This design was run with modified .lib files in place of the original ASAP7 PDK's. Gate delays, capacitances and power were changed (see the excerpt below), so these are not the results of the original ASAP7. The PDK's .lef, .gds and wire RC files are unchanged.

## src/rtl/spi_pkg.sv

```systemverilog
// Shared types and sizing helpers for the buffered SPI master.
// Contents:
//   state_t   - transfer sequencer states (IDLE, LEAD, XFER, TRAIL)
//   mode_t    - latched SPI mode {cpol, cpha}
//   calc_aw   - address width for a buffer depth (at least 1 bit)
//   calc_csw  - chip-select index width for a line count (at least 1 bit)
package spi_pkg;

    typedef enum logic [1:0] {
        IDLE  = 2'd0,
        LEAD  = 2'd1,
        XFER  = 2'd2,
        TRAIL = 2'd3
    } state_t;

    typedef struct packed {
        logic cpol;
        logic cpha;
    } mode_t;

    function automatic int calc_aw(input int depth);
        return (depth > 1) ? $clog2(depth) : 1;
    endfunction

    function automatic int calc_csw(input int ncs);
        return (ncs > 1) ? $clog2(ncs) : 1;
    endfunction

endpackage

```

## src/rtl/spi_master_buf_if.sv

```systemverilog
// Host bus and SPI pin bundle for spi_master_buf.
// Modports:
//   master - host side: drives buffer access, transfer request, mode, cs_sel
//            and the slave-returned miso; observes out/busy/done and SPI pins.
//   slave  - the spi_master_buf block itself.
// Optional macro SPI_LOOPBACK_EN adds the loopback request signal.
interface spi_master_buf_if
    import spi_pkg::*;
#(
    parameter int DW    = 8,
    parameter int DEPTH = 8,
    parameter int NCS   = 2
);
    localparam int AW  = calc_aw(DEPTH);
    localparam int CSW = calc_csw(NCS);

    logic           enable;
    logic           read_write_;
    logic [AW-1:0]  madd;
    logic [DW-1:0]  data;
    logic [DW-1:0]  out;
    logic           strans;
    logic [AW:0]    count;
    logic           cpol;
    logic           cpha;
    logic [CSW-1:0] cs_sel;
    logic           busy;
    logic           done;
    logic           mclk;
    logic           mosi;
    logic           miso;
    logic [NCS-1:0] cs;
`ifdef SPI_LOOPBACK_EN
    logic           loopback;
`endif

    modport master (
        output enable, read_write_, madd, data, strans, count,
        output cpol, cpha, cs_sel, miso,
`ifdef SPI_LOOPBACK_EN
        output loopback,
`endif
        input  out, busy, done, mclk, mosi, cs
    );

    modport slave (
        input  enable, read_write_, madd, data, strans, count,
        input  cpol, cpha, cs_sel, miso,
`ifdef SPI_LOOPBACK_EN
        input  loopback,
`endif
        output out, busy, done, mclk, mosi, cs
    );

endinterface

```

## src/rtl/spi_clkgen.sv

```systemverilog
// SPI clock generator: a DIV-cycle down-counter that ticks once per mclk
// half-period while a transfer is active, toggles mclk on ticks during XFER
// and classifies each toggle as a leading or trailing edge.
// Ports:
//   clk, rst      system clock, synchronous active-high reset
//   i_active      transfer in progress (any state other than IDLE)
//   i_xfer        sequencer is in XFER
//   i_cpol_idle   live cpol, followed by mclk while idle
//   i_cpol_lat    cpol latched at transfer start
//   o_tick        end of a DIV-cycle period
//   o_lead        mclk is leaving its idle level this cycle
//   o_trail       mclk is returning to its idle level this cycle
//   o_mclk        SPI clock
module spi_clkgen #(
    parameter int DIV = 2
) (
    input  logic clk,
    input  logic rst,
    input  logic i_active,
    input  logic i_xfer,
    input  logic i_cpol_idle,
    input  logic i_cpol_lat,
    output logic o_tick,
    output logic o_lead,
    output logic o_trail,
    output logic o_mclk
);
    localparam int CW = (DIV > 1) ? $clog2(DIV) : 1;

    logic [CW-1:0] r_cnt;
    logic          r_mclk;
    logic          w_tick;

    // Counter is parked at DIV-1 while idle so LEAD lasts exactly DIV cycles.
    assign w_tick = i_active && (r_cnt == '0);

    always_ff @(posedge clk) begin
        if (rst) begin
            r_cnt  <= CW'(DIV - 1);
            r_mclk <= 1'b0;
        end else begin
            if (!i_active || (r_cnt == '0)) begin
                r_cnt <= CW'(DIV - 1);
            end else begin
                r_cnt <= r_cnt - CW'(1);
            end

            if (!i_active) begin
                r_mclk <= i_cpol_idle;
            end else if (i_xfer && w_tick) begin
                r_mclk <= ~r_mclk;
            end
        end
    end

    assign o_tick  = w_tick;
    assign o_lead  = i_xfer && w_tick && (r_mclk == i_cpol_lat);
    assign o_trail = i_xfer && w_tick && (r_mclk != i_cpol_lat);
    assign o_mclk  = r_mclk;

endmodule

```

## src/rtl/spi_master_buf.sv

```systemverilog
// Buffered SPI master: host fills a DEPTH x DW TX buffer, requests a transfer
// of up to DEPTH words on one of NCS chip selects, then reads the received
// words back from the RX buffer by address.
// Ports:
//   clk, rst   system clock, synchronous active-high reset
//   bus        spi_master_buf_if.slave: buffer access (enable, read_write_,
//              madd, data, out), transfer control (strans, count, cpol, cpha,
//              cs_sel, busy, done) and SPI pins (mclk, mosi, miso, cs)
// Optional macro SPI_LOOPBACK_EN: adds bus.loopback, latched at transfer
// start; when set the receive path samples the internal mosi instead of miso.
//
// state | meaning
// IDLE  | waiting for strans with count != 0; mclk follows live cpol
// LEAD  | cs asserted, first MSB on mosi, DIV cycles before the first edge
// XFER  | 2*DW mclk edges per word, words back to back
// TRAIL | mclk idle, DIV cycles before cs release and done
module spi_master_buf
    import spi_pkg::*;
#(
    parameter int DW    = 8,
    parameter int DEPTH = 8,
    parameter int NCS   = 2,
    parameter int DIV   = 2
) (
    input  logic            clk,
    input  logic            rst,
    spi_master_buf_if.slave bus
);
    localparam int AW  = calc_aw(DEPTH);
    localparam int CSW = calc_csw(NCS);
    localparam int BW  = calc_aw(DW);

    state_t         r_state;
    state_t         w_next;
    mode_t          r_mode;
    logic [AW:0]    r_n;
    logic [AW-1:0]  r_word;
    logic [BW-1:0]  r_bit;
    logic [DW-1:0]  r_tx_sh;
    logic [DW-1:0]  r_rx_sh;
    logic           r_mosi;
    logic [NCS-1:0] r_cs;
    logic           r_busy;
    logic           r_done;
    logic [DW-1:0]  r_out;
    logic [DW-1:0]  r_tx [DEPTH];
    logic [DW-1:0]  r_rx [DEPTH];

    logic           w_tick;
    logic           w_lead;
    logic           w_trail;
    logic           w_mclk;
    logic           w_accept;
    logic [AW:0]    w_n_clamp;
    logic [NCS-1:0] w_cs_dec;
    logic           w_sin;
    logic           w_sample;
    logic           w_last_bit;
    logic           w_last_word;
    logic [AW-1:0]  w_word_nxt;
    logic [DW-1:0]  w_rx_next;

`ifdef SPI_LOOPBACK_EN
    logic r_lb;
    assign w_sin = r_lb ? r_mosi : bus.miso;
`else
    assign w_sin = bus.miso;
`endif

    spi_clkgen #(.DIV(DIV)) u_clkgen (
        .clk         (clk),
        .rst         (rst),
        .i_active    (r_state != IDLE),
        .i_xfer      (r_state == XFER),
        .i_cpol_idle (bus.cpol),
        .i_cpol_lat  (r_mode.cpol),
        .o_tick      (w_tick),
        .o_lead      (w_lead),
        .o_trail     (w_trail),
        .o_mclk      (w_mclk)
    );

    assign w_accept    = (r_state == IDLE) && bus.strans && (bus.count != '0);
    assign w_n_clamp   = (bus.count > (AW+1)'(DEPTH)) ? (AW+1)'(DEPTH) : bus.count;
    assign w_sample    = r_mode.cpha ? w_trail : w_lead;
    assign w_rx_next   = {r_rx_sh[DW-2:0], w_sin};
    // r_bit counts down to 0; the trailing edge at 0 closes a word.
    assign w_last_bit  = w_trail && (r_bit == '0);
    assign w_last_word = ({1'b0, r_word} == (r_n - (AW+1)'(1)));
    assign w_word_nxt  = r_word + AW'(1);

    // An out-of-range cs_sel leaves every line deasserted.
    always_comb begin
        w_cs_dec = '1;
        for (int i = 0; i < NCS; i++) begin
            if (bus.cs_sel == CSW'(i)) begin
                w_cs_dec[i] = 1'b0;
            end
        end
    end

    always_ff @(posedge clk) begin
        if (rst) begin
            r_state <= IDLE;
        end else begin
            r_state <= w_next;
        end
    end

    always_comb begin
        w_next = r_state;
        case (r_state)
            IDLE:    if (w_accept) w_next = LEAD;
            LEAD:    if (w_tick) w_next = XFER;
            XFER:    if (w_last_bit && w_last_word) w_next = TRAIL;
            TRAIL:   if (w_tick) w_next = IDLE;
            default: w_next = IDLE;
        endcase
    end

    always_ff @(posedge clk) begin
        if (rst) begin
            r_mode  <= '0;
            r_n     <= '0;
            r_word  <= '0;
            r_bit   <= '0;
            r_tx_sh <= '0;
            r_rx_sh <= '0;
            r_mosi  <= 1'b0;
            r_cs    <= '1;
            r_busy  <= 1'b0;
            r_done  <= 1'b0;
`ifdef SPI_LOOPBACK_EN
            r_lb    <= 1'b0;
`endif
        end else begin
            r_done <= 1'b0;
            case (r_state)
                IDLE: begin
                    if (w_accept) begin
                        r_mode.cpol <= bus.cpol;
                        r_mode.cpha <= bus.cpha;
                        r_n         <= w_n_clamp;
                        r_word      <= '0;
                        r_bit       <= BW'(DW - 1);
                        r_tx_sh     <= r_tx[0];
                        r_mosi      <= r_tx[0][DW-1];
                        r_cs        <= w_cs_dec;
                        r_busy      <= 1'b1;
`ifdef SPI_LOOPBACK_EN
                        r_lb        <= bus.loopback;
`endif
                    end
                end
                XFER: begin
                    if (w_sample) begin
                        r_rx_sh <= w_rx_next;
                    end
                    // CPHA=1 presents each bit on the leading edge.
                    if (w_lead && r_mode.cpha) begin
                        r_mosi <= r_tx_sh[DW-1];
                    end
                    if (w_trail) begin
                        if (r_bit == '0) begin
                            r_bit   <= BW'(DW - 1);
                            r_word  <= w_word_nxt;
                            r_tx_sh <= r_tx[w_word_nxt];
                            if (!r_mode.cpha) begin
                                r_mosi <= r_tx[w_word_nxt][DW-1];
                            end
                        end else begin
                            r_bit   <= r_bit - BW'(1);
                            r_tx_sh <= {r_tx_sh[DW-2:0], 1'b0};
                            if (!r_mode.cpha) begin
                                r_mosi <= r_tx_sh[DW-2];
                            end
                        end
                    end
                end
                TRAIL: begin
                    if (w_tick) begin
                        r_cs   <= '1;
                        r_busy <= 1'b0;
                        r_done <= 1'b1;
                        r_mosi <= 1'b0;
                    end
                end
                default: ;
            endcase
        end
    end

    always_ff @(posedge clk) begin
        if (bus.enable && !bus.read_write_ && !r_busy) begin
            r_tx[bus.madd] <= bus.data;
        end
    end

    // With CPHA=1 the final bit is sampled on the same edge that closes the word.
    always_ff @(posedge clk) begin
        if ((r_state == XFER) && w_last_bit) begin
            r_rx[r_word] <= r_mode.cpha ? w_rx_next : r_rx_sh;
        end
    end

    always_ff @(posedge clk) begin
        if (rst) begin
            r_out <= '0;
        end else if (bus.enable && bus.read_write_) begin
            r_out <= r_rx[bus.madd];
        end
    end

    assign bus.out  = r_out;
    assign bus.busy = r_busy;
    assign bus.done = r_done;
    assign bus.mclk = w_mclk;
    assign bus.mosi = r_mosi;
    assign bus.cs   = r_cs;

endmodule

```

## src/flat_wrapper.sv

```systemverilog
// flat-port wrapper written by rule: the top's interface ports become plain ports
module spi_master_buf_flat import spi_pkg::*;
#(
    parameter int DW    = 8,
    parameter int DEPTH = 8,
    parameter int NCS   = 2,
    parameter int DIV   = 2
)
  (clk, rst, bus_enable, bus_read_write_, bus_madd, bus_data, bus_strans, bus_count, bus_cpol, bus_cpha, bus_cs_sel, bus_miso, bus_out, bus_busy, bus_done, bus_mclk, bus_mosi, bus_cs);
  spi_master_buf_if #(.DW(DW), .DEPTH(DEPTH), .NCS(NCS)) bus_i ();
  input  logic clk;
  input  logic rst;
  input wire logic [$bits(bus_i.enable)-1:0] bus_enable;
  input wire logic [$bits(bus_i.read_write_)-1:0] bus_read_write_;
  input wire logic [$bits(bus_i.madd)-1:0] bus_madd;
  input wire logic [$bits(bus_i.data)-1:0] bus_data;
  input wire logic [$bits(bus_i.strans)-1:0] bus_strans;
  input wire logic [$bits(bus_i.count)-1:0] bus_count;
  input wire logic [$bits(bus_i.cpol)-1:0] bus_cpol;
  input wire logic [$bits(bus_i.cpha)-1:0] bus_cpha;
  input wire logic [$bits(bus_i.cs_sel)-1:0] bus_cs_sel;
  input wire logic [$bits(bus_i.miso)-1:0] bus_miso;
  output wire logic [$bits(bus_i.out)-1:0] bus_out;
  output wire logic [$bits(bus_i.busy)-1:0] bus_busy;
  output wire logic [$bits(bus_i.done)-1:0] bus_done;
  output wire logic [$bits(bus_i.mclk)-1:0] bus_mclk;
  output wire logic [$bits(bus_i.mosi)-1:0] bus_mosi;
  output wire logic [$bits(bus_i.cs)-1:0] bus_cs;
  assign bus_i.enable = bus_enable;
  assign bus_i.read_write_ = bus_read_write_;
  assign bus_i.madd = bus_madd;
  assign bus_i.data = bus_data;
  assign bus_i.strans = bus_strans;
  assign bus_i.count = bus_count;
  assign bus_i.cpol = bus_cpol;
  assign bus_i.cpha = bus_cpha;
  assign bus_i.cs_sel = bus_cs_sel;
  assign bus_i.miso = bus_miso;
  assign bus_out = bus_i.out;
  assign bus_busy = bus_i.busy;
  assign bus_done = bus_i.done;
  assign bus_mclk = bus_i.mclk;
  assign bus_mosi = bus_i.mosi;
  assign bus_cs = bus_i.cs;
  spi_master_buf #(.DW(DW), .DEPTH(DEPTH), .NCS(NCS), .DIV(DIV)) u_core (.clk(clk), .rst(rst), .bus(bus_i));
endmodule
```

## config.mk

```make
export PLATFORM = asap7
export DESIGN_NAME = spi_master_buf_flat
export DESIGN_NICKNAME = d
export VERILOG_FILES = /design/src/rtl/spi_pkg.sv /design/src/rtl/spi_master_buf_if.sv /design/src/rtl/spi_clkgen.sv /design/src/rtl/spi_master_buf.sv /design/src/flat_wrapper.sv
export SDC_FILE = /design/constraint.sdc
export NUM_CORES = 1
export LEC_CHECK = 0
export BC_NLDM_LIB_FILES = /design/modified/asap7sc7p5t_AO_RVT_FF_nldm_211120.lib /design/modified/asap7sc7p5t_INVBUF_RVT_FF_nldm_220122.lib /design/modified/asap7sc7p5t_OA_RVT_FF_nldm_211120.lib /design/modified/asap7sc7p5t_SIMPLE_RVT_FF_nldm_211120.lib /design/modified/asap7sc7p5t_SEQ_RVT_FF_nldm_220123.lib
export BUFFER_PORTS_ARGS = -buffer_cell BUFx4_ASAP7_75t_R
export CAP_MARGIN = 10
export CORE_ASPECT_RATIO = 0.9
export CORE_MARGIN = 1
export CORE_UTILIZATION = 50
export CORNER = BC
export DETAILED_ROUTE_END_ITERATION = 16
export PLACE_DENSITY = 0.72
export SYNTH_ARGS = -nofsm -noshare
export SYNTH_HDL_FRONTEND = slang
export SYNTH_SLANG_ARGS = --single-unit
```

## constraint.sdc

```tcl
# times in ps, capacitances in fF
create_clock -name clk -period 170 [get_ports clk]
set_input_delay 17 -clock clk [delete_from_list [all_inputs] [get_ports clk]]
set_output_delay 17 -clock clk [all_outputs]
set_load 1 [all_outputs]
```

## asap7_excerpts/config.mk

```make
# Some lines of asap7/config.mk
# The design's config.mk overrides what is set with ?=.
export DONT_USE_CELLS          = *x1p*_ASAP7* *xp*_ASAP7*
export DONT_USE_CELLS          += SDF* ICG*
export IO_PLACER_H             ?= M4
export IO_PLACER_V             ?= M5
export MIN_ROUTING_LAYER       ?= M2
export MIN_CLK_ROUTING_LAYER   ?= M4
export MAX_ROUTING_LAYER       ?= M7
```

## asap7_excerpts/tech.lef

```lef
# Some lines of asap7/lef/asap7_tech_1x_201209.lef
LAYER M1
  TYPE ROUTING ;
  DIRECTION VERTICAL ;
  PITCH 0.036 ;
  WIDTH 0.018 ;
END M1
LAYER M2
  TYPE ROUTING ;
  DIRECTION HORIZONTAL ;
  WIDTH 0.018 ;
  PITCH 0.045 0.036 ;
END M2
LAYER M3
  TYPE ROUTING ;
  DIRECTION VERTICAL ;
  PITCH 0.036 ;
  WIDTH 0.018 ;
END M3
LAYER M4
  TYPE ROUTING ;
  DIRECTION HORIZONTAL ;
  PITCH 0.048 ;
  WIDTH 0.024 ;
END M4
LAYER M5
  TYPE ROUTING ;
  DIRECTION VERTICAL ;
  PITCH 0.048 ;
  WIDTH 0.024 ;
END M5
LAYER M6
  TYPE ROUTING ;
  DIRECTION HORIZONTAL ;
  PITCH 0.064 ;
  WIDTH 0.032 ;
END M6
LAYER M7
  TYPE ROUTING ;
  DIRECTION VERTICAL ;
  PITCH 0.064 ;
  WIDTH 0.032 ;
  TYPE ROUTING ;
  DIRECTION VERTICAL ;
END M7
# Some lines of asap7/lef/asap7sc7p5t_28_R_1x_220121a.lef
SITE asap7sc7p5t
  CLASS CORE ;
  SIZE 0.054 BY 0.270 ;
END asap7sc7p5t
```

## asap7_excerpts/setRC.tcl

```tcl
# Some lines of asap7/setRC.tcl
# kohm/um and fF/um, for estimates until the routed wires are extracted.
set_layer_rc -layer M2 -resistance 4.62311E-02 -capacitance 1.84542E-01
set_layer_rc -layer M3 -resistance 3.63251E-02 -capacitance 1.53955E-01
set_layer_rc -layer M4 -resistance 2.03083E-02 -capacitance 1.89434E-01
set_layer_rc -layer M5 -resistance 1.93005E-02 -capacitance 1.71593E-01
set_layer_rc -layer M6 -resistance 1.18619E-02 -capacitance 1.76146E-01
set_layer_rc -layer M7 -resistance 1.25311E-02 -capacitance 1.47030E-01
set_wire_rc -signal -resistance 3.23151E-02 -capacitance 1.73323E-01
set_wire_rc -clock -resistance 5.13971E-02 -capacitance 1.44549E-01
```

## asap7_excerpts/modified/cells.lib

```liberty
/* modified .lib: these are not the original PDK's values */
/* An excerpt, not the whole library; the values are the modified ones that the flow read. It holds,
   for a selection of cell families, the type with the most instances after synthesis of run 1. It
   also covers part of the worst setup path after layout of run 1. Some of that path's arcs have
   their delay table, with only the index points near the path's slews and loads. Of an arc's
   conditions, only those that set its delay on the path are kept. The other tables are samples, cut
   to their first index points. All files have the units and conditions of the first. Other cells,
   attributes and tables are omitted. */
/* /design/modified/asap7sc7p5t_AO_RVT_FF_nldm_211120.lib (modified) */
library (asap7sc7p5t_AO_RVT_FF_nldm_211120) {
  delay_model : table_lookup;
  capacitive_load_unit (1,ff);
  leakage_power_unit : "1pW";
  time_unit : "1ps";
  voltage_unit : "1V";
  nom_voltage : 0.77;
  lu_table_template (delay_template_7x7_x1) {
    variable_1 : input_net_transition;
    variable_2 : total_output_net_capacitance;
  }
  cell (AO21x1_ASAP7_75t_R) {
    area : 0.08748;
    leakage_power () {
      value : 40.1874;
    }
    pin (Y) {
      direction : output;
      function : "(A1 * A2) + (B)";
      max_capacitance : 46.08;
    }
    pin (A1) {
      direction : input;
      capacitance : 0.76881;
    }
    pin (A2) {
      direction : input;
      capacitance : 0.786375;
    }
    pin (B) {
      direction : input;
      capacitance : 0.786734;
    }
  }
  cell (AO221x1_ASAP7_75t_R) {
    area : 0.1458;
    pin (Y) {
      direction : output;
      function : "(A1 * A2) + (B1 * B2) + (C)";
      max_capacitance : 46.08;
      timing () {
        related_pin : "A2";
        timing_sense : positive_unate;
        timing_type : combinational;
        when : "(A1 * B1 * !B2 * !C)";
        cell_fall (delay_template_7x7_x1) {
          index_1 ("5, 10");
          index_2 ("1.44, 2.88");
          values ( \
            "25.5438, 30.149", \
            "26.6869, 31.2884" \
          );
        }
      }
    }
    pin (A1) {
      direction : input;
      capacitance : 0.650254;
    }
    pin (A2) {
      direction : input;
      capacitance : 0.607863;
    }
    pin (B1) {
      direction : input;
      capacitance : 0.707339;
    }
    pin (B2) {
      direction : input;
      capacitance : 0.666607;
    }
    pin (C) {
      direction : input;
      capacitance : 0.662671;
    }
  }
  cell (AOI221x1_ASAP7_75t_R) {
    area : 0.20412;
    pin (Y) {
      direction : output;
      function : "(!A1 * !B1 * !C) + (!A1 * !B2 * !C) + (!A2 * !B1 * !C) + (!A2 * !B2 * !C)";
      max_capacitance : 46.08;
      timing () {
        related_pin : "B1";
        timing_sense : negative_unate;
        timing_type : combinational;
        when : "(A1 * !A2 * B2 * !C)";
        cell_rise (delay_template_7x7_x1) {
          index_1 ("10, 20");
          index_2 ("0.72, 1.44");
          values ( \
            "11.5434, 14.6027", \
            "13.5382, 16.9932" \
          );
        }
      }
    }
    pin (A1) {
      direction : input;
      capacitance : 1.20982;
    }
    pin (A2) {
      direction : input;
      capacitance : 1.15284;
    }
    pin (B1) {
      direction : input;
      capacitance : 1.21279;
    }
    pin (B2) {
      direction : input;
      capacitance : 1.16213;
    }
    pin (C) {
      direction : input;
      capacitance : 1.18214;
    }
  }
}
/* /design/modified/asap7sc7p5t_INVBUF_RVT_FF_nldm_220122.lib (modified) */
library (asap7sc7p5t_INVBUF_RVT_FF_nldm_211120) {
  lu_table_template (delay_template_7x7_x1) {
    variable_1 : input_net_transition;
    variable_2 : total_output_net_capacitance;
  }
  cell (BUFx2_ASAP7_75t_R) {
    area : 0.0729;
    leakage_power () {
      value : 43.4893;
    }
    pin (Y) {
      direction : output;
      function : "A";
      max_capacitance : 92.16;
    }
    pin (A) {
      direction : input;
      capacitance : 0.594353;
    }
  }
  cell (BUFx6f_ASAP7_75t_R) {
    area : 0.1458;
    pin (Y) {
      direction : output;
      function : "A";
      max_capacitance : 184.32;
      timing () {
        related_pin : "A";
        timing_sense : positive_unate;
        timing_type : combinational;
        cell_fall (delay_template_7x7_x1) {
          index_1 ("5, 10, 20, 40");
          index_2 ("2.88, 5.76, 11.52");
          values ( \
            "8.04685, 9.17217, 11.0633", \
            "9.22192, 10.339, 12.244", \
            "11.344, 12.4784, 14.3485", \
            "14.3897, 15.5871, 17.5439" \
          );
        }
      }
    }
    pin (A) {
      direction : input;
      capacitance : 1.37315;
    }
  }
  cell (INVx1_ASAP7_75t_R) {
    area : 0.04374;
    leakage_power () {
      value : 33.5947;
    }
    pin (Y) {
      direction : output;
      function : "!A";
      max_capacitance : 46.08;
      timing () {
        related_pin : "A";
        timing_sense : negative_unate;
        timing_type : combinational;
        cell_rise (delay_template_7x7_x1) {
          index_1 ("5, 10, 20");
          index_2 ("0.72, 1.44, 2.88");
          values ( \
            "5.19954, 7.1766, 11.048", \
            "6.6792, 8.86013, 12.7141", \
            "8.7732, 11.6701, 16.235" \
          );
        }
      }
    }
    pin (A) {
      direction : input;
      capacitance : 0.847808;
    }
  }
}
/* /design/modified/asap7sc7p5t_OA_RVT_FF_nldm_211120.lib (modified) */
library (asap7sc7p5t_OA_RVT_FF_nldm_211120) {
  lu_table_template (delay_template_7x7_x1) {
    variable_1 : input_net_transition;
    variable_2 : total_output_net_capacitance;
  }
  power_lut_template (power_template_7x7_x1) {
    variable_1 : input_transition_time;
    variable_2 : total_output_net_capacitance;
  }
  cell (OA21x2_ASAP7_75t_R) {
    area : 0.10206;
    leakage_power () {
      value : 108.922;
    }
    pin (Y) {
      direction : output;
      function : "(A1 * B) + (A2 * B)";
      max_capacitance : 92.16;
      timing () {
        related_pin : "A2";
        timing_sense : positive_unate;
        timing_type : combinational;
        cell_fall (delay_template_7x7_x1) {
          index_1 ("5, 10");
          index_2 ("1.44, 2.88");
          values ( \
            "12.837, 14.7256", \
            "13.8988, 15.7486" \
          );
        }
      }
      internal_power () {
        related_pin : "B";
        when : "(!A1 * A2)";
        rise_power (power_template_7x7_x1) {
          index_1 ("5, 10");
          index_2 ("1.44, 2.88, 5.76");
          values ( \
            "0.159192, 0.166559, 0.174768", \
            "0.154866, 0.161744, 0.17039" \
          );
        }
      }
    }
    pin (A1) {
      direction : input;
      capacitance : 0.624541;
    }
    pin (A2) {
      direction : input;
      capacitance : 0.654975;
    }
    pin (B) {
      direction : input;
      capacitance : 0.642684;
    }
  }
}
/* /design/modified/asap7sc7p5t_SIMPLE_RVT_FF_nldm_211120.lib (modified) */
library (asap7sc7p5t_SIMPLE_RVT_FF_nldm_250407) {
  lu_table_template (delay_template_7x7) {
    variable_1 : input_net_transition;
    variable_2 : total_output_net_capacitance;
  }
  power_lut_template (power_template_7x7) {
    variable_1 : input_transition_time;
    variable_2 : total_output_net_capacitance;
  }
  cell (AND2x2_ASAP7_75t_R) {
    area : 0.08748;
    cell_leakage_power : 70.3699;
    leakage_power () {
      value : 70.3699;
    }
    pin (Y) {
      direction : output;
      function : "(A * B)";
      max_capacitance : 92.16;
      timing () {
        related_pin : "A";
        timing_sense : positive_unate;
        timing_type : combinational;
        cell_rise (delay_template_7x7) {
          index_1 ("5, 10");
          index_2 ("1.44, 2.88, 5.76");
          values ( \
            "10.5551, 12.3624, 15.4801", \
            "11.2596, 13.0652, 16.1788" \
          );
        }
      }
    }
    pin (A) {
      direction : input;
      capacitance : 0.554216;
    }
    pin (B) {
      direction : input;
      capacitance : 0.565471;
    }
  }
  cell (NAND2x1_ASAP7_75t_R) {
    area : 0.08748;
    cell_leakage_power : 61.3392;
    leakage_power () {
      value : 61.3392;
    }
    pin (Y) {
      direction : output;
      function : "(!A) + (!B)";
      max_capacitance : 46.08;
      timing () {
        related_pin : "A";
        timing_sense : negative_unate;
        timing_type : combinational;
        cell_rise (delay_template_7x7) {
          index_1 ("5, 10");
          index_2 ("0.72, 1.44");
          values ( \
            "5.42846, 6.83004", \
            "6.57579, 7.98574" \
          );
        }
      }
      internal_power () {
        related_pin : "B";
        rise_power (power_template_7x7) {
          index_1 ("5, 10, 20");
          index_2 ("0.72, 1.44");
          values ( \
            "0.145036, 0.158571", \
            "0.132281, 0.144024", \
            "0.127772, 0.134797" \
          );
        }
      }
    }
    pin (A) {
      direction : input;
      capacitance : 1.02503;
    }
    pin (B) {
      direction : input;
      capacitance : 1.02652;
    }
  }
  cell (NOR2x1_ASAP7_75t_R) {
    area : 0.08748;
    cell_leakage_power : 31.1936;
    leakage_power () {
      value : 31.1936;
    }
    pin (Y) {
      direction : output;
      function : "(!A * !B)";
      max_capacitance : 46.08;
      timing () {
        related_pin : "A";
        timing_sense : negative_unate;
        timing_type : combinational;
        cell_rise (delay_template_7x7) {
          index_1 ("5, 10, 20");
          index_2 ("0.72, 1.44");
          values ( \
            "4.8051, 6.14292", \
            "5.6682, 7.04872", \
            "6.78015, 8.42611" \
          );
        }
      }
    }
    pin (A) {
      direction : input;
      capacitance : 1.26375;
    }
    pin (B) {
      direction : input;
      capacitance : 1.28086;
    }
  }
  cell (OR3x1_ASAP7_75t_R) {
    area : 0.08748;
    cell_leakage_power : 54.605;
    leakage_power () {
      value : 54.605;
    }
    pin (Y) {
      direction : output;
      function : "(A) + (B) + (C)";
      max_capacitance : 46.08;
      timing () {
        related_pin : "A";
        timing_sense : positive_unate;
        timing_type : combinational;
        cell_rise (delay_template_7x7) {
          index_1 ("5, 10, 20");
          index_2 ("0.72, 1.44");
          values ( \
            "5.89146, 7.119", \
            "6.7214, 7.95049", \
            "7.85502, 9.10181" \
          );
        }
      }
    }
    pin (A) {
      direction : input;
      capacitance : 0.647158;
    }
    pin (B) {
      direction : input;
      capacitance : 0.607055;
    }
    pin (C) {
      direction : input;
      capacitance : 0.639805;
    }
  }
  cell (XNOR2x2_ASAP7_75t_R) {
    area : 0.16038;
    cell_leakage_power : 115.774;
    leakage_power () {
      value : 115.774;
    }
    pin (Y) {
      direction : output;
      function : "(A * B) + (!A * !B)";
      max_capacitance : 92.16;
      timing () {
        related_pin : "A";
        timing_sense : non_unate;
        timing_type : combinational;
        cell_rise (delay_template_7x7) {
          index_1 ("5, 10, 20");
          index_2 ("1.44, 2.88, 5.76");
          values ( \
            "17.0029, 18.8622, 22.2003", \
            "17.9504, 19.8141, 23.1488", \
            "19.6086, 21.4699, 24.8132" \
          );
        }
      }
    }
    pin (A) {
      direction : input;
      capacitance : 1.3528;
    }
    pin (B) {
      direction : input;
      capacitance : 1.26792;
    }
  }
}
/* /design/modified/asap7sc7p5t_SEQ_RVT_FF_nldm_220123.lib (modified) */
library (asap7sc7p5t_SEQ_RVT_FF_nldm_220123) {
  lu_table_template (delay_template_7x7) {
    variable_1 : input_net_transition;
    variable_2 : total_output_net_capacitance;
  }
  power_lut_template (passive_power_template_7x1) {
    variable_1 : input_transition_time;
  }
  cell (DFFHQNx1_ASAP7_75t_R) {
    area : 0.2916;
    leakage_power () {
      value : 149.191;
    }
    pin (QN) {
      direction : output;
      function : "IQN";
      max_capacitance : 46.08;
      timing () {
        related_pin : "CLK";
        timing_sense : non_unate;
        timing_type : rising_edge;
        cell_fall (delay_template_7x7) {
          index_1 ("5, 10, 20");
          index_2 ("2.88, 5.76");
          values ( \
            "44.8907, 54.4595", \
            "46.5426, 56.1103", \
            "49.4693, 59.0401" \
          );
        }
      }
    }
    pin (CLK) {
      direction : input;
      capacitance : 0.51679;
      internal_power () {
        when : "(!D * !QN)";
        fall_power (passive_power_template_7x1) {
          index_1 ("5, 10");
          values ( \
            "0.58395, 0.579237" \
          );
        }
      }
    }
    pin (D) {
      direction : input;
      capacitance : 0.615136;
    }
    ff (IQN,IQNN) {
      clocked_on : "CLK";
      next_state : "!D";
    }
  }
}
```

Results with the modified .lib:
# Word-level counts from Yosys, hierarchy flattened
# Memory sizes are Yosys's and may differ from the RTL's. A register that Yosys moved wholly into a read port is not among the register bits.
# Cells that the tools add are included.
# word_totals
ff_bits,37
ramBits,128
inputBits,24
out_inout_bits,14
wordCells,112
mem_count,2
# memory_table
name,depth,width,read_ports,rd_ports_with_merged_regs,wr,line_no,source
u_core.r_rx,8,8,1,1,1,spi_master_buf.sv:47,logic [DW-1:0] r_rx [DEPTH];
u_core.r_tx,8,8,2,0,1,spi_master_buf.sv:46,logic [DW-1:0] r_tx [DEPTH];
# classes
n_addsub,4
n_lt_le_gt_ge,1
n_eq_ne,13
n_mux,42
bitwise,3
n_reduce_logical,33
# op_table
cell,count
$mux W8,4
$mux W1,18
$mux W3,6
$pmux W8 S2,1
$logic_and A1 B1 Y1,13
$mux W2,6
$pmux W3 S2,2
$ne A2 B1 Y1 const B,5
$reduce_and A3 Y1,3
$pmux W2 S4,1
$reduce_and A4 Y1,2
$reduce_bool A2 Y1,3
$eq A2 B2 Y1 const B,2
$eq A3 B4 Y1,1
$gt A4 B4 Y1 const B,1
$mux W4,1
$ne A2 B2 Y1 const B,2
$pmux W2 S2,1
$reduce_and A2 Y1,2
$reduce_bool A4 Y1,1
$reduce_or A2 Y1,2
$sub A4 B1 Y4 const B,1
$add A3 B1 Y3 const B,1
$logic_not A1 Y1,3
other kinds (12),14

# Depth between registers and ports, before layout
# Gate-level depths: netlist of run 1.
# depth
ltp_word,10
mapped_depth,9

# Cells and area by module
# A second synthesis of run 1 with hierarchy kept.
# unflattened
hier_cells,939
area_unflattened_um2,121.903
# by_module_without_submodules
mod,n_inst,cells_per_inst,area_per_inst_um2
spi_master_buf,1,923,120.081
spi_clkgen,1,16,1.822

# Worst setup path before layout of run 1
# OpenSTA, ideal clock, no wires.
# synth_path
path_kind,register -> register
from,register u_core.r_state[1]
to,memory u_core.r_rx[6][7]
setup_ps,16.1
arrival_time_ps,168.3
setup_slack_ps,-14.4
path_stages_with_launch,9
n_path_buf,3
synth_period_minus_slack_ps,184.4
path_cell_list,DFFHQNx1 > INVx1 > OA211x2 > BUFx2 > OR4x1 > BUFx3 > BUFx2 > NAND2x1 > OA21x2
# synth_via
elab_chain_len,8
# synth_lines
element,line_no,source
"start, declared",spi_master_buf.sv:33,state_t r_state;
"start signal, assigned",spi_master_buf.sv:106,r_state <= w_next;
$reduce_bool A2 Y1,spi_master_buf.sv:73,".i_active (r_state != IDLE),"
$logic_and A1 B1 Y1,spi_clkgen.sv:35,assign w_tick = i_active && (r_cnt == '0);
$logic_and A1 B1 Y1 (2 in series),spi_clkgen.sv:58,assign o_trail = i_xfer && w_tick && (r_mclk != i_cpol_lat);
$logic_and A1 B1 Y1,spi_master_buf.sv:88,assign w_last_bit = w_trail && (r_bit == '0);
$logic_and A1 B1 Y1 *,spi_master_buf.sv:201,if ((r_state == XFER) && w_last_bit) begin
$mux W1 *,spi_master_buf.sv:201,
$mux W1 *,spi_master_buf.sv:202,r_rx[r_word] <= r_mode.cpha ? w_rx_next : r_rx_sh;
"end, declared",spi_master_buf.sv:47,
# Mark *: on every way between the ends. The rest lies on a longest branch, timed or not.

# Worst setup path after layout of run 1
# layout_path
from,register u_core.r_word[1]
to,register u_core.r_tx_sh[4]
# layout_via
elab_chain_len,5
# layout_lines
element,line_no,source
"start, declared",spi_master_buf.sv:37,logic [AW-1:0] r_word;
"start signal, assigned",spi_master_buf.sv:166,r_word <= w_word_nxt;
$add A3 B1 Y3,spi_master_buf.sv:90,assign w_word_nxt = r_word + AW'(1);
$mem_v2 Z8 W8,n/a,
$mux W8,spi_master_buf.sv:164,if (r_bit == '0) begin
$mux W8,spi_master_buf.sv:163,if (w_trail) begin
$pmux W8 S2,spi_master_buf.sv:138,case (r_state)
"end signal, assigned",spi_master_buf.sv:146,r_tx_sh <= r_tx[0];
"end signal, assigned",spi_master_buf.sv:167,r_tx_sh <= r_tx[w_word_nxt];
"end signal, assigned",spi_master_buf.sv:173,"r_tx_sh <= {r_tx_sh[DW-2:0], 1'b0};"
"end, declared",spi_master_buf.sv:39,logic [DW-1:0] r_tx_sh;
# No other way between the ends. The select of a mux whose other input is x is not followed.
# A chain may end at the register's enable or synchronous reset.

# The excerpt's cells in the synthesized netlist of run 1
# synth_cell_usage
cell,count,area_um2
DFFHQNx1,173,50.447
NAND2x1,132,11.547
OA21x2,125,12.758
AO21x1,79,6.911
BUFx2,59,4.301
INVx1,52,2.274
NOR2x1,43,3.762
AND2x2,31,2.712
OR3x1,30,2.624
AOI221x1,11,2.245
AO221x1,10,1.458
BUFx6f,4,0.583
XNOR2x2,3,0.481
other types (26),150,18.108
all cells,902,120.212

# Worst setup path after layout of run 1, arc by arc
# Extracted parasitics: loads include the wires, and delays are computed at the effective capacitance, not at the whole load.
# layout_launch
path_kind,register -> register
launch_clock_arrival_ps,42.2
# layout_arcs
cell,arc,edge_in_out,wire_delay_in_ps,in_slew_ps,fanout,output_load_fF,arc_delay_ps,t_out_ps
DFFHQNx1,CLK->QN,rise->fall,0.0,9.5,3,3.16,47.2,89.4
BUFx6f,A->Y,fall->fall,0.2,28.6,6,6.51,13.9,103.5
BUFx6f,A->Y,fall->fall,0.5,7.0,6,4.79,9.1,113.0
OA21x2,A2->Y,fall->fall,0.5,5.7,1,0.93,12.3,125.8
AO21x1,B->Y,fall->fall,0.1,5.3,1,0.99,17.1,143.0
AO21x1,A1->Y,fall->fall,0.1,9.4,1,0.81,17.1,160.2
AO221x1,A2->Y,fall->fall,0.1,8.1,1,1.65,26.8,187.1
AOI221x1,B1->Y,fall->rise,0.2,14.7,1,0.78,12.7,200.1
# layout_capture
arrival_time_ps,200.1
required_time_ps,198.1
setup_slack_ps,-2.0

Results with the modified .lib:
==> results of run 1 <==
[placed cells by master, fill, tap and decap left out, types with 5 or more instances in the layout]
cell      count
BUFx6f       20
OR2x2        10
OA211x2      44
AOI221x1     11
BUFx3        62
BUFx2        38
AO21x1       79
NOR2x1       42
INVx6         5
OR4x1        12
BUFx10       16
AND3x1       15
AND2x2       31
OR3x1        30
BUFx4        38
AO221x1      10
AND4x1        5
DFFHQNx1    172
INVx1        49
AO211x2       6
OAI21x1       7
INVx2         5
NAND2x1     129
OA22x2       14
OA21x2      125
[cell usage after synthesis (7+ instances only)]
cell        n
OA22x2     14
OA211x2    44
AO221x1    10
AOI221x1   11
OR4x1      12
DFFHQNx1  173
OR3x1      30
AND3x1     15
NOR2x1     43
AND2x2     31
INVx1      52
NAND2x1   132
OR2x2      10
OAI21x1     7
AO21x1     79
OA21x2    125
BUFx2      59
[state kept, by name, indices dropped and copies added (netlist names), 2 cells and up]
register,count
u_core.r_state,2
u_core.r_tx,64
u_core.r_n,4
u_core.bus.cs,2
u_core.r_rx_sh,8
u_core.r_rx,64
u_core.bus.out,8
u_core.r_tx_sh,8
u_core.r_bit,3
u_core.r_word,3
u_core.r_mode,2
[power by group through the flow]
stage	Sequential, mW	Clock [mW]	Combinational, mW
floorplan	1.60	0	0.482
global placement	1.63	0	0.574
detailed placement	1.63	0	0.580
CTS	1.60	1.20	0.597
global route	1.61	1.23	0.638
finish	1.60	1.19	0.608
[worst max-delay path, cell delays in order (launching register included)]
cell and delay [ps]:
DFFHQNx1 47, BUFx6f 14, BUFx6f 9, OA21x2 12, AO21x1 17, AO21x1 17, AO221x1 27, AOI221x1 13
[layout make-up]
cell class / instances / area [µm²]
Fill cell: 1174 / 98.5
Multi-Input combinational cell: 608 / 62.7
Sequential cell: 173 / 50.5
Timing Repair Buffer: 157 / 14.9
Clock buffer: 21 / 4.65
Tap cell: 108 / 3.15
Inverter: 53 / 2.38
Clock inverter: 11 / 1.11
[worst min path at each step]
| stage | startpoint | end | slack, ps | depth (start not counted) |
|---|---|---|---|---|
| after floorplan | bus_data[0] | u_core.r_tx[1][0] | 18 | 1 |
| after global placement | bus_data[6] | u_core.r_tx[1][6] | 34 | 2 |
| after detailed placement | bus_data[6] | u_core.r_tx[5][6] | 34 | 2 |
| after CTS | bus_count[0] | u_core.r_n[0] | 0.8 | 4 |
| after global routing | bus_count[0] | u_core.r_n[0] | 2 | 4 |
| final | bus_count[0] | u_core.r_n[0] | 3 | 4 |
[stage by stage]
step	setup WS (ps)	instances	utilization (%)
finish	-2.01	1131	58.6
CTS	0.870	1115	57.7
global placement	2.10	1046	54.1
floorplan	-9.03	902	-
detailed placement	0.223	1046	54.1
global route	-3.38	1131	58.6
[logic make-up (layout without fill, tap and decap cells)]
| family | count (synthesis) | count (layout) | synth area share (%) |
|---|---|---|---|
| compound gates | 314 | 314 | 29.3 |
| xor+xnor | 5 | 5 | 0.679 |
| buf+inv | 121 | 242 | 6.37 |
| flops | 173 | 173 | 42.0 |
| simple gates | 289 | 289 | 21.7 |
[routing by layer]
layer / wire [µm] / part of all wire (%)
M2: 1140 / 45
M3: 1100 / 43
M4: 284 / 11
M5: 34 / 1.3
M6: 0 / 0
M7: 0 / 0
[what timing repair did]
action                                  4_1_cts  5_1_grt
hold buffers                                 37        0
resized for setup                             0       13
setup buffers                                 0       15
endpoints found under the hold margin        87        0
endpoints found under the setup margin        0       19
==> results.py, run 1 <==
metrics = {
    "sta": {
        "tightest_slew_ps": 65.3,
        "finalClockSkew_ps": 4.11,
        "clock.fmax_ghz": 5.81,
        "whs_ps": 3.37,
        "period_minus_slack_ps": 172,
        "slew_headroom_pct": 79.6,
        "worst_slack_ps": -2.01,
        "finalHoldViolCount": 0,
        "rsz0062_at_grt": "yes",
        "finalSetupTns_ps": -2.01,
        "drv_slew": 0,
        "setup_viol": 1,
        "period_share_pct": 101,
    },
    "setup_path": {
        "crit_path_start_kind": "register",
        "endpoint": "u_core.r_tx_sh[4]",
        "worst_setup_path_end_kind": "register",
        "worstSetupPathType": "reg2reg",
        "r2r-end": "u_core.r_tx_sh[4]",
        "critPathMaxFanout": 6,
        "worstPathRequired_ps": 198,
        "rrSetupSlack_ps": -2,
        "crit_start": "u_core.r_word[1]",
        "reg2regPathDepth": 7,
        "rr_startpoint": "u_core.r_word[1]",
        "worst-endpoint-arrival_ps": 200,
    },
    "logic_synthesis": {
        "synthTopCellsByArea": "DFFHQNx1 42%, OA21x2 11%, NAND2x1 9.6%",
        "netlist_area_um2": 120,
        "synth.distinct_cells": 39,
        "ys.flop_type": "DFFHQNx1",
        "yosys_warnings": 1,
        "synth_area_per_cell_um2": 0.133,
        "synthDominantCellAreaShare_pct": 42.0,
        "synth-seq-cells": 173,
        "syn-num-nets": 926,
        "seq_area_frac_synth_pct": 42.0,
        "yosysTopAreaCell": "DFFHQNx1",
        "synthArstFlopShare_pct": 0,
        "synthCells": 902,
    },
    "global_routing": {
        "grt.overflow.total": 0,
        "grt_pass1_vias": 7462,
        "grt_pass1_wl_mm": 3.94,
        "grt_most_used_layer": "M2",
        "gr-usage-all-layers_pct": 9.90,
        "grt_max_degree": 29,
        "grt_util_m4_pct": 2.73,
        "grt.m2_usage_pct": 27.4,
        "m3_usage_pct": 16.9,
    },
    "clocking": {
        "clk_latency_ps": 44,
        "clk_pin_slew_ps": 10,
        "ctsHtreeMaxLevel": 4,
        "numClockSinks": 173,
        "clock_path_buffers": 2,
        "cts_buffers": 17,
        "cts_tree": "built",
        "root_buffer": "BUFx4",
    },
    "flow_run": {
        "drv_cap": 0,
    },
    "finish": {
        "layout.nets": 1034,
        "drive_gt1_share_pct": 43.3,
        "antenna_cells": 0,
        "final_cell_area_um2": 139,
        "area_delta_synth_final_pct": 15.9,
    },
    "power_and_ir_drop": {
        "peakVddDrop_mv": 14.1,
        "seqPwrFrac_pct": 47.1,
        "p_sw_mw": 1.14,
        "sw_frac_of_total_pct": 33.6,
        "powerDensity_mw_per_mm2": 24400,
        "power_mw": 3.39,
        "p_leak_nw": 75.4,
        "pwr-share-clk_pct": 35.0,
        "p_int_mw": 2.25,
        "comb_power_share_pct": 17.9,
    },
    "die": {
        "start_util_pct": 50.6,
        "die_y_um": 16.7,
        "core-area_um2": 238,
        "ios": 38,
        "fp.dieW_um": 18.3,
        "dieArea_um2": 307,
        "row_count": 54,
    },
    "min_path": {
        "hold_class": "in2reg",
    },
    "drt": {
        "drtPass1Iterations": 4,
        "vias_per_cell": 7.62,
        "antenna_left": 0,
        "drc": 0,
        "drt-total-wl_mm": 2.56,
        "dr.first_iter.drc_count": 254,
        "wl_per_cell_um": 2.26,
        "vias": 8617,
    },
    "place": {
        "numPortBuffers": 37,
        "place_hpwl_mm": 1.76,
        "gp_routability_congestion": 0.601,
        "placed_cell_area_um2": 129,
    },
    "status": {
        "failed_checks": "negative setup slack",
        "status": "finished, violations left",
    },
}
Note: power is estimated with default switching activity, not from simulation.
==> run 2: changes to the inputs <==
CELL_PAD_IN_SITES_DETAIL_PLACEMENT = 1   (was unset)
CELL_PAD_IN_SITES_GLOBAL_PLACEMENT = 1   (was unset)
CORE_UTILIZATION = 45   (was 50)
PLACE_DENSITY = unset   (was 0.72)
PLACE_DENSITY_LB_ADDON = 0.1   (was unset)
Results with the modified .lib:
==> run 2 against run 1 <==
  * The flow still finishes with violations (negative setup slack)
  * Largest cell class unchanged
  * Sequential power about the same
  * Critical endpoint is now u_core.r_tx_sh[3]
  * Fmax decreased by 0.17%
  * Clock skew is 0.12 ps lower
  * Global-route usage grew 0.51 points
==> results.py, run 2 (synthesis results as in run 1) <==
metrics = {
    "sta": {
        "clock.fmax_ghz": 5.80,
        "drv_slew": 0,
        "slew_headroom_pct": 80.3,
        "finalSetupTns_ps": -3.76,
        "worst_slack_ps": -2.31,
        "finalHoldViolCount": 0,
        "tightest_slew_ps": 63.0,
        "setup_viol": 4,
        "period_minus_slack_ps": 172,
        "rsz0062_at_grt": "yes",
        "period_share_pct": 101,
        "finalClockSkew_ps": 3.99,
    },
    "clocking": {
        "numClockSinks": 173,
        "clk_pin_slew_ps": 10,
        "root_buffer": "BUFx4",
        "cts_buffers": 17,
        "ctsHtreeMaxLevel": 4,
        "clk_latency_ps": 44,
        "cts_tree": "built",
        "clock_path_buffers": 2,
    },
    "place": {
        "dp_cells": 1054,
        "place_hpwl_mm": 2.07,
        "numPortBuffers": 37,
        "gp_routability_congestion": 0.582,
        "placed_cell_area_um2": 129,
    },
    "die": {
        "fp.dieW_um": 19.2,
        "start_util_pct": 45.5,
        "core-area_um2": 264,
        "row_count": 57,
        "die_y_um": 17.5,
        "dieArea_um2": 337,
        "ios": 38,
    },
    "global_routing": {
        "gr-usage-all-layers_pct": 10.4,
        "grt_max_degree": 30,
        "grt_pass1_vias": 8021,
        "grt.overflow.total": 0,
        "grt_pass1_wl_mm": 4.43,
    },
    "drt": {
        "drc": 0,
        "drt-total-wl_mm": 2.89,
        "antenna_left": 0,
        "drtPass1Iterations": 3,
        "vias_per_cell": 7.83,
        "vias": 8834,
        "wl_m3_mm": 1.28,
        "route.m4.wl_um": 230,
        "drt-m2-wl_mm": 1.35,
        "wl_per_cell_um": 2.56,
        "dr.first_iter.drc_count": 177,
    },
    "setup_path": {
        "crit_path_start_kind": "register",
        "worst_setup_path_end_kind": "register",
        "rrSetupSlack_ps": -2,
        "worstSetupPathType": "reg2reg",
        "reg2regPathDepth": 7,
        "r2r-end": "u_core.r_tx_sh[3]",
        "rr_startpoint": "u_core.r_word[1]",
        "worst-endpoint-arrival_ps": 200,
        "worstPathRequired_ps": 198,
        "critPathMaxFanout": 12,
    },
    "finish": {
        "layout.nets": 1025,
        "fin_cells": 1128,
        "ff_latch_area_um2": 50.5,
        "fill_cells": 1729,
        "most-common-layout-cells": "172 x DFFHQNx1, 129 x NAND2x1, 125 x OA21x2",
        "antenna_cells": 0,
        "final_cell_area_um2": 139,
        "area_delta_synth_final_pct": 15.3,
        "multi_input_area_um2": 62.3,
        "largestRegisters": "u_core.r_rx: 64 flops, u_core.r_tx: 64 flops",
        "drive_gt1_share_pct": 42.4,
        "final_common_cell": "DFFHQNx1",
    },
    "flow_run": {
        "drv_cap": 0,
    },
    "power_and_ir_drop": {
        "p_leak_nw": 74.6,
        "power_mw": 3.36,
        "peakVddDrop_mv": 7.27,
        "powerDensity_mw_per_mm2": 24300,
    },
    "min_path": {
        "hp-start": "bus_cs_sel",
        "hold_depth": 4,
        "hold_end": "u_core.bus.cs[1]",
        "hold_class": "in2reg",
    },
    "status": {
        "failed_checks": "negative setup slack",
        "status": "finished, violations left",
    },
}
==> run 2: per-layer routing <==
layer / part of all wire (%) / global-route usage [%]
M3: 44 / 19.0
M4: 8.0 / 2.01
M6: 0 / 0
M2: 47 / 28.6
M5: 0.94 / 1.29
M7: 0 / 0
==> run 2: repair_timing <==
action,CTS,global route
hold endpoints to repair,86,0
hold buffers,32,0
setup endpoints to repair,1,12
setup buffers,0,10
pin swaps,0,10
gates resized for setup,1,7
==> run 2: how the worst max path moves through the flow <==
stage / depth (start not counted) / endpoint / slack (ps) / from
2_1_floorplan: 6 / u_core.r_word[1] / -9 / u_core.r_mode[1]
3_3_place_gp: 6 / u_core.r_rx[5][7] / 4 / u_core.u_clkgen.o_mclk
3_5_place_dp: 6 / u_core.r_tx_sh[1] / 3 / u_core.r_word[0]
4_1_cts: 7 / u_core.r_tx_sh[1] / 0.3 / u_core.r_word[1]
5_1_grt: 7 / u_core.r_rx[3][3] / -4 / u_core.u_clkgen.o_mclk
6_report: 7 / u_core.r_tx_sh[3] / -2 / u_core.r_word[1]
==> run 2: through the flow <==
stage          utilization (%)  hold slack (ps)  setup slack, ps
6_report                  52.4            0.286            -2.31
5_1_grt                   52.4            0.395            -3.54
4_1_cts                   51.9            0.253            0.345
3_5_place_dp              48.8             33.4             3.00
3_3_place_gp              48.8             33.3             4.38
2_1_floorplan                -             18.3            -9.03
==> run 2: layout make-up <==
class                      instances  area share [%]
multi-input combinational        608            45.0
sequential                       173            36.4
timing repair buffer             148            10.2
clock buffer                      18            2.66
tap                              114            2.40
inverter                          53            1.72
clock inverter                    14            1.64
==> run 2: where the power goes <==
part | internal [mW] | switching (mW) | total, mW | leakage [nW]
Clock | 0.414 | 0.729 | 1.14 | 2.94
Sequential | 1.45 | 0.151 | 1.60 | 24.3
Combinational | 0.298 | 0.317 | 0.615 | 47.4
Total | 2.16 | 1.20 | 3.36 | 74.6
==> run 2: critical path: stages (launching register included) <==
cell and delay (ps):
DFFHQNx1 44, BUFx6f 14, BUFx6f 10, OA21x2 12, AO21x1 19, AO21x1 17
AO221x1 25, AOI221x1 13
==> run 3: changes to the inputs <==
CAP_MARGIN = 30   (was 10)
TNS_END_PERCENT = 20   (was unset)
Results with the modified .lib:
==> run 3 against run 2 <==
  * The run now ends clean
  * Clock power hardly changed
  * Flip-flop and latch count unchanged
  * Design area grew 0.31%
  * Fmax is 1.5% higher
  * Worst hold slack improved by 3.7 ps
  * Sequential share of layout area fell by 0.11 points
  * Largest cell class unchanged
==> results.py, run 3 (synthesis results as in run 1) <==
metrics = {
    "status": {
        "status": "finished clean",
    },
    "sta": {
        "slew_headroom_pct": 81.8,
        "drv_slew": 0,
        "clock.fmax_ghz": 5.89,
        "setup_viol": 0,
        "tightest_slew_ps": 58.3,
        "worst_slack_ps": 0.236,
        "rsz0062_at_grt": "yes",
        "finalClockSkew_ps": 4.24,
        "finalHoldViolCount": 0,
        "finalSetupTns_ps": 0,
        "period_share_pct": 99.9,
        "period_minus_slack_ps": 170,
    },
    "power_and_ir_drop": {
        "p_leak_nw": 75.3,
        "powerDensity_mw_per_mm2": 23900,
        "power_mw": 3.32,
        "peakVddDrop_mv": 9.08,
    },
    "global_routing": {
        "grt_max_degree": 30,
        "grt_pass1_wl_mm": 4.37,
        "grt.overflow.total": 0,
        "grt_pass1_vias": 8100,
        "gr-usage-all-layers_pct": 10.3,
    },
    "die": {
        "row_count": 57,
        "dieArea_um2": 337,
        "die_y_um": 17.5,
        "start_util_pct": 45.5,
        "core-area_um2": 264,
        "fp.dieW_um": 19.2,
        "ios": 38,
    },
    "setup_path": {
        "rr_startpoint": "u_core.r_word[1]",
        "crit_path_start_kind": "register",
        "crit_start": "u_core.r_word[1]",
        "critPathMaxFanout": 5,
        "worst_setup_path_end_kind": "register",
        "worstPathRequired_ps": 198,
        "worst-endpoint-arrival_ps": 198,
        "worstSetupPathType": "reg2reg",
        "reg2regPathDepth": 7,
    },
    "finish": {
        "fin_util_pct": 52.6,
        "antenna_cells": 0,
        "area_delta_synth_final_pct": 15.6,
        "final_cell_area_um2": 139,
        "final_common_cell": "DFFHQNx1",
        "largestRegisters": "u_core.r_rx: 64 flops, u_core.r_tx: 64 flops",
        "drive_gt1_share_pct": 43.1,
        "layout.nets": 1032,
        "most-common-layout-cells": "172 x DFFHQNx1, 126 x NAND2x1, 125 x OA21x2",
    },
    "clocking": {
        "cts_buffers": 17,
        "numClockSinks": 173,
        "clk_pin_slew_ps": 10,
        "clock_path_buffers": 2,
        "ctsHtreeMaxLevel": 4,
        "cts_tree": "built",
        "clk_latency_ps": 44,
        "root_buffer": "BUFx4",
    },
    "place": {
        "numPortBuffers": 37,
        "placed_cell_area_um2": 129,
        "gp_routability_congestion": 0.580,
        "place_ws_ps": -1.46,
        "place_hpwl_mm": 1.99,
    },
    "drt": {
        "dr.first_iter.drc_count": 237,
        "route.m4.wl_um": 210,
        "vias_per_cell": 7.75,
        "drtPass1Iterations": 4,
        "vias": 8795,
        "wl_per_cell_um": 2.51,
        "wl_m3_mm": 1.31,
        "drc": 0,
        "antenna_left": 0,
        "drt-total-wl_mm": 2.84,
        "drt-m2-wl_mm": 1.30,
    },
    "min_path": {
        "hp-start": "bus_count[0]",
        "hold_class": "in2reg",
        "hold_depth": 4,
    },
    "flow_run": {
        "drv_cap": 0,
    },
}
[run 3: cell types whose count changed in the layout (fill, tap and decap cells not counted), sizes merged]
cell,delta
BUF,+10
CKINVDC,-3
[run 3: layout make-up]
cell class                 count  area [µm²]
timing repair buffer         155        14.8
multi-input combinational    608        62.5
tap                          114        3.32
clock buffer                  21        4.26
clock inverter                11        1.21
inverter                      53        2.42
fill                        1690         125
sequential                   173        50.5
[run 3: per-layer routing]
metal | GRT usage (%) | share of wire, % | vias up
M1 | - | - | 3352
M2 | 27.6 | 46 | 5002
M3 | 19.4 | 46 | 407
M4 | 1.95 | 7.4 | 34
M5 | 1.45 | 1.0 | 0
M6 | 0 | 0 | 0
M7 | 0 | 0 | -
[run 3: where the power goes]
part           total, mW  internal, mW  switching, mW  leakage [nW]
Combinational      0.611         0.297          0.314          48.2
Sequential          1.59          1.45          0.135          24.3
Clock               1.12         0.451          0.667          2.81
[run 3: through the flow]
step           instances  hold WS, ps
2_1_floorplan        902         18.3
3_3_place_gp        1055         33.1
3_5_place_dp        1055         33.3
4_1_cts             1124       0.0721
5_1_grt             1135         2.54
6_report            1135         4.00
[run 3: timing repair]
action	4_1_cts	5_1_grt
hold buffers	32	3
cloned	2	3
pin swaps	5	17
setup buffers	3	5
resized for setup	5	15
endpoints found under the setup margin	5	40
endpoints found under the hold margin	86	3
[run 3: critical path, stage by stage (launching register included)]
cell      delay, ps
DFFHQNx1         43
BUFx3            13
BUFx6f            9
OA21x2           12
AO21x1           19
AO21x1           17
AO221x1          27
AOI221x1         13
[run 3: path summary, 6_finish.rpt]
check | endpoint | slack, ps
max | u_core.r_tx_sh[5] | 0.2
min | u_core.r_n[0] | 4
max reg2reg | u_core.r_tx_sh[5] | 0.2
min reg2reg | u_core.r_tx[6][7] | 41
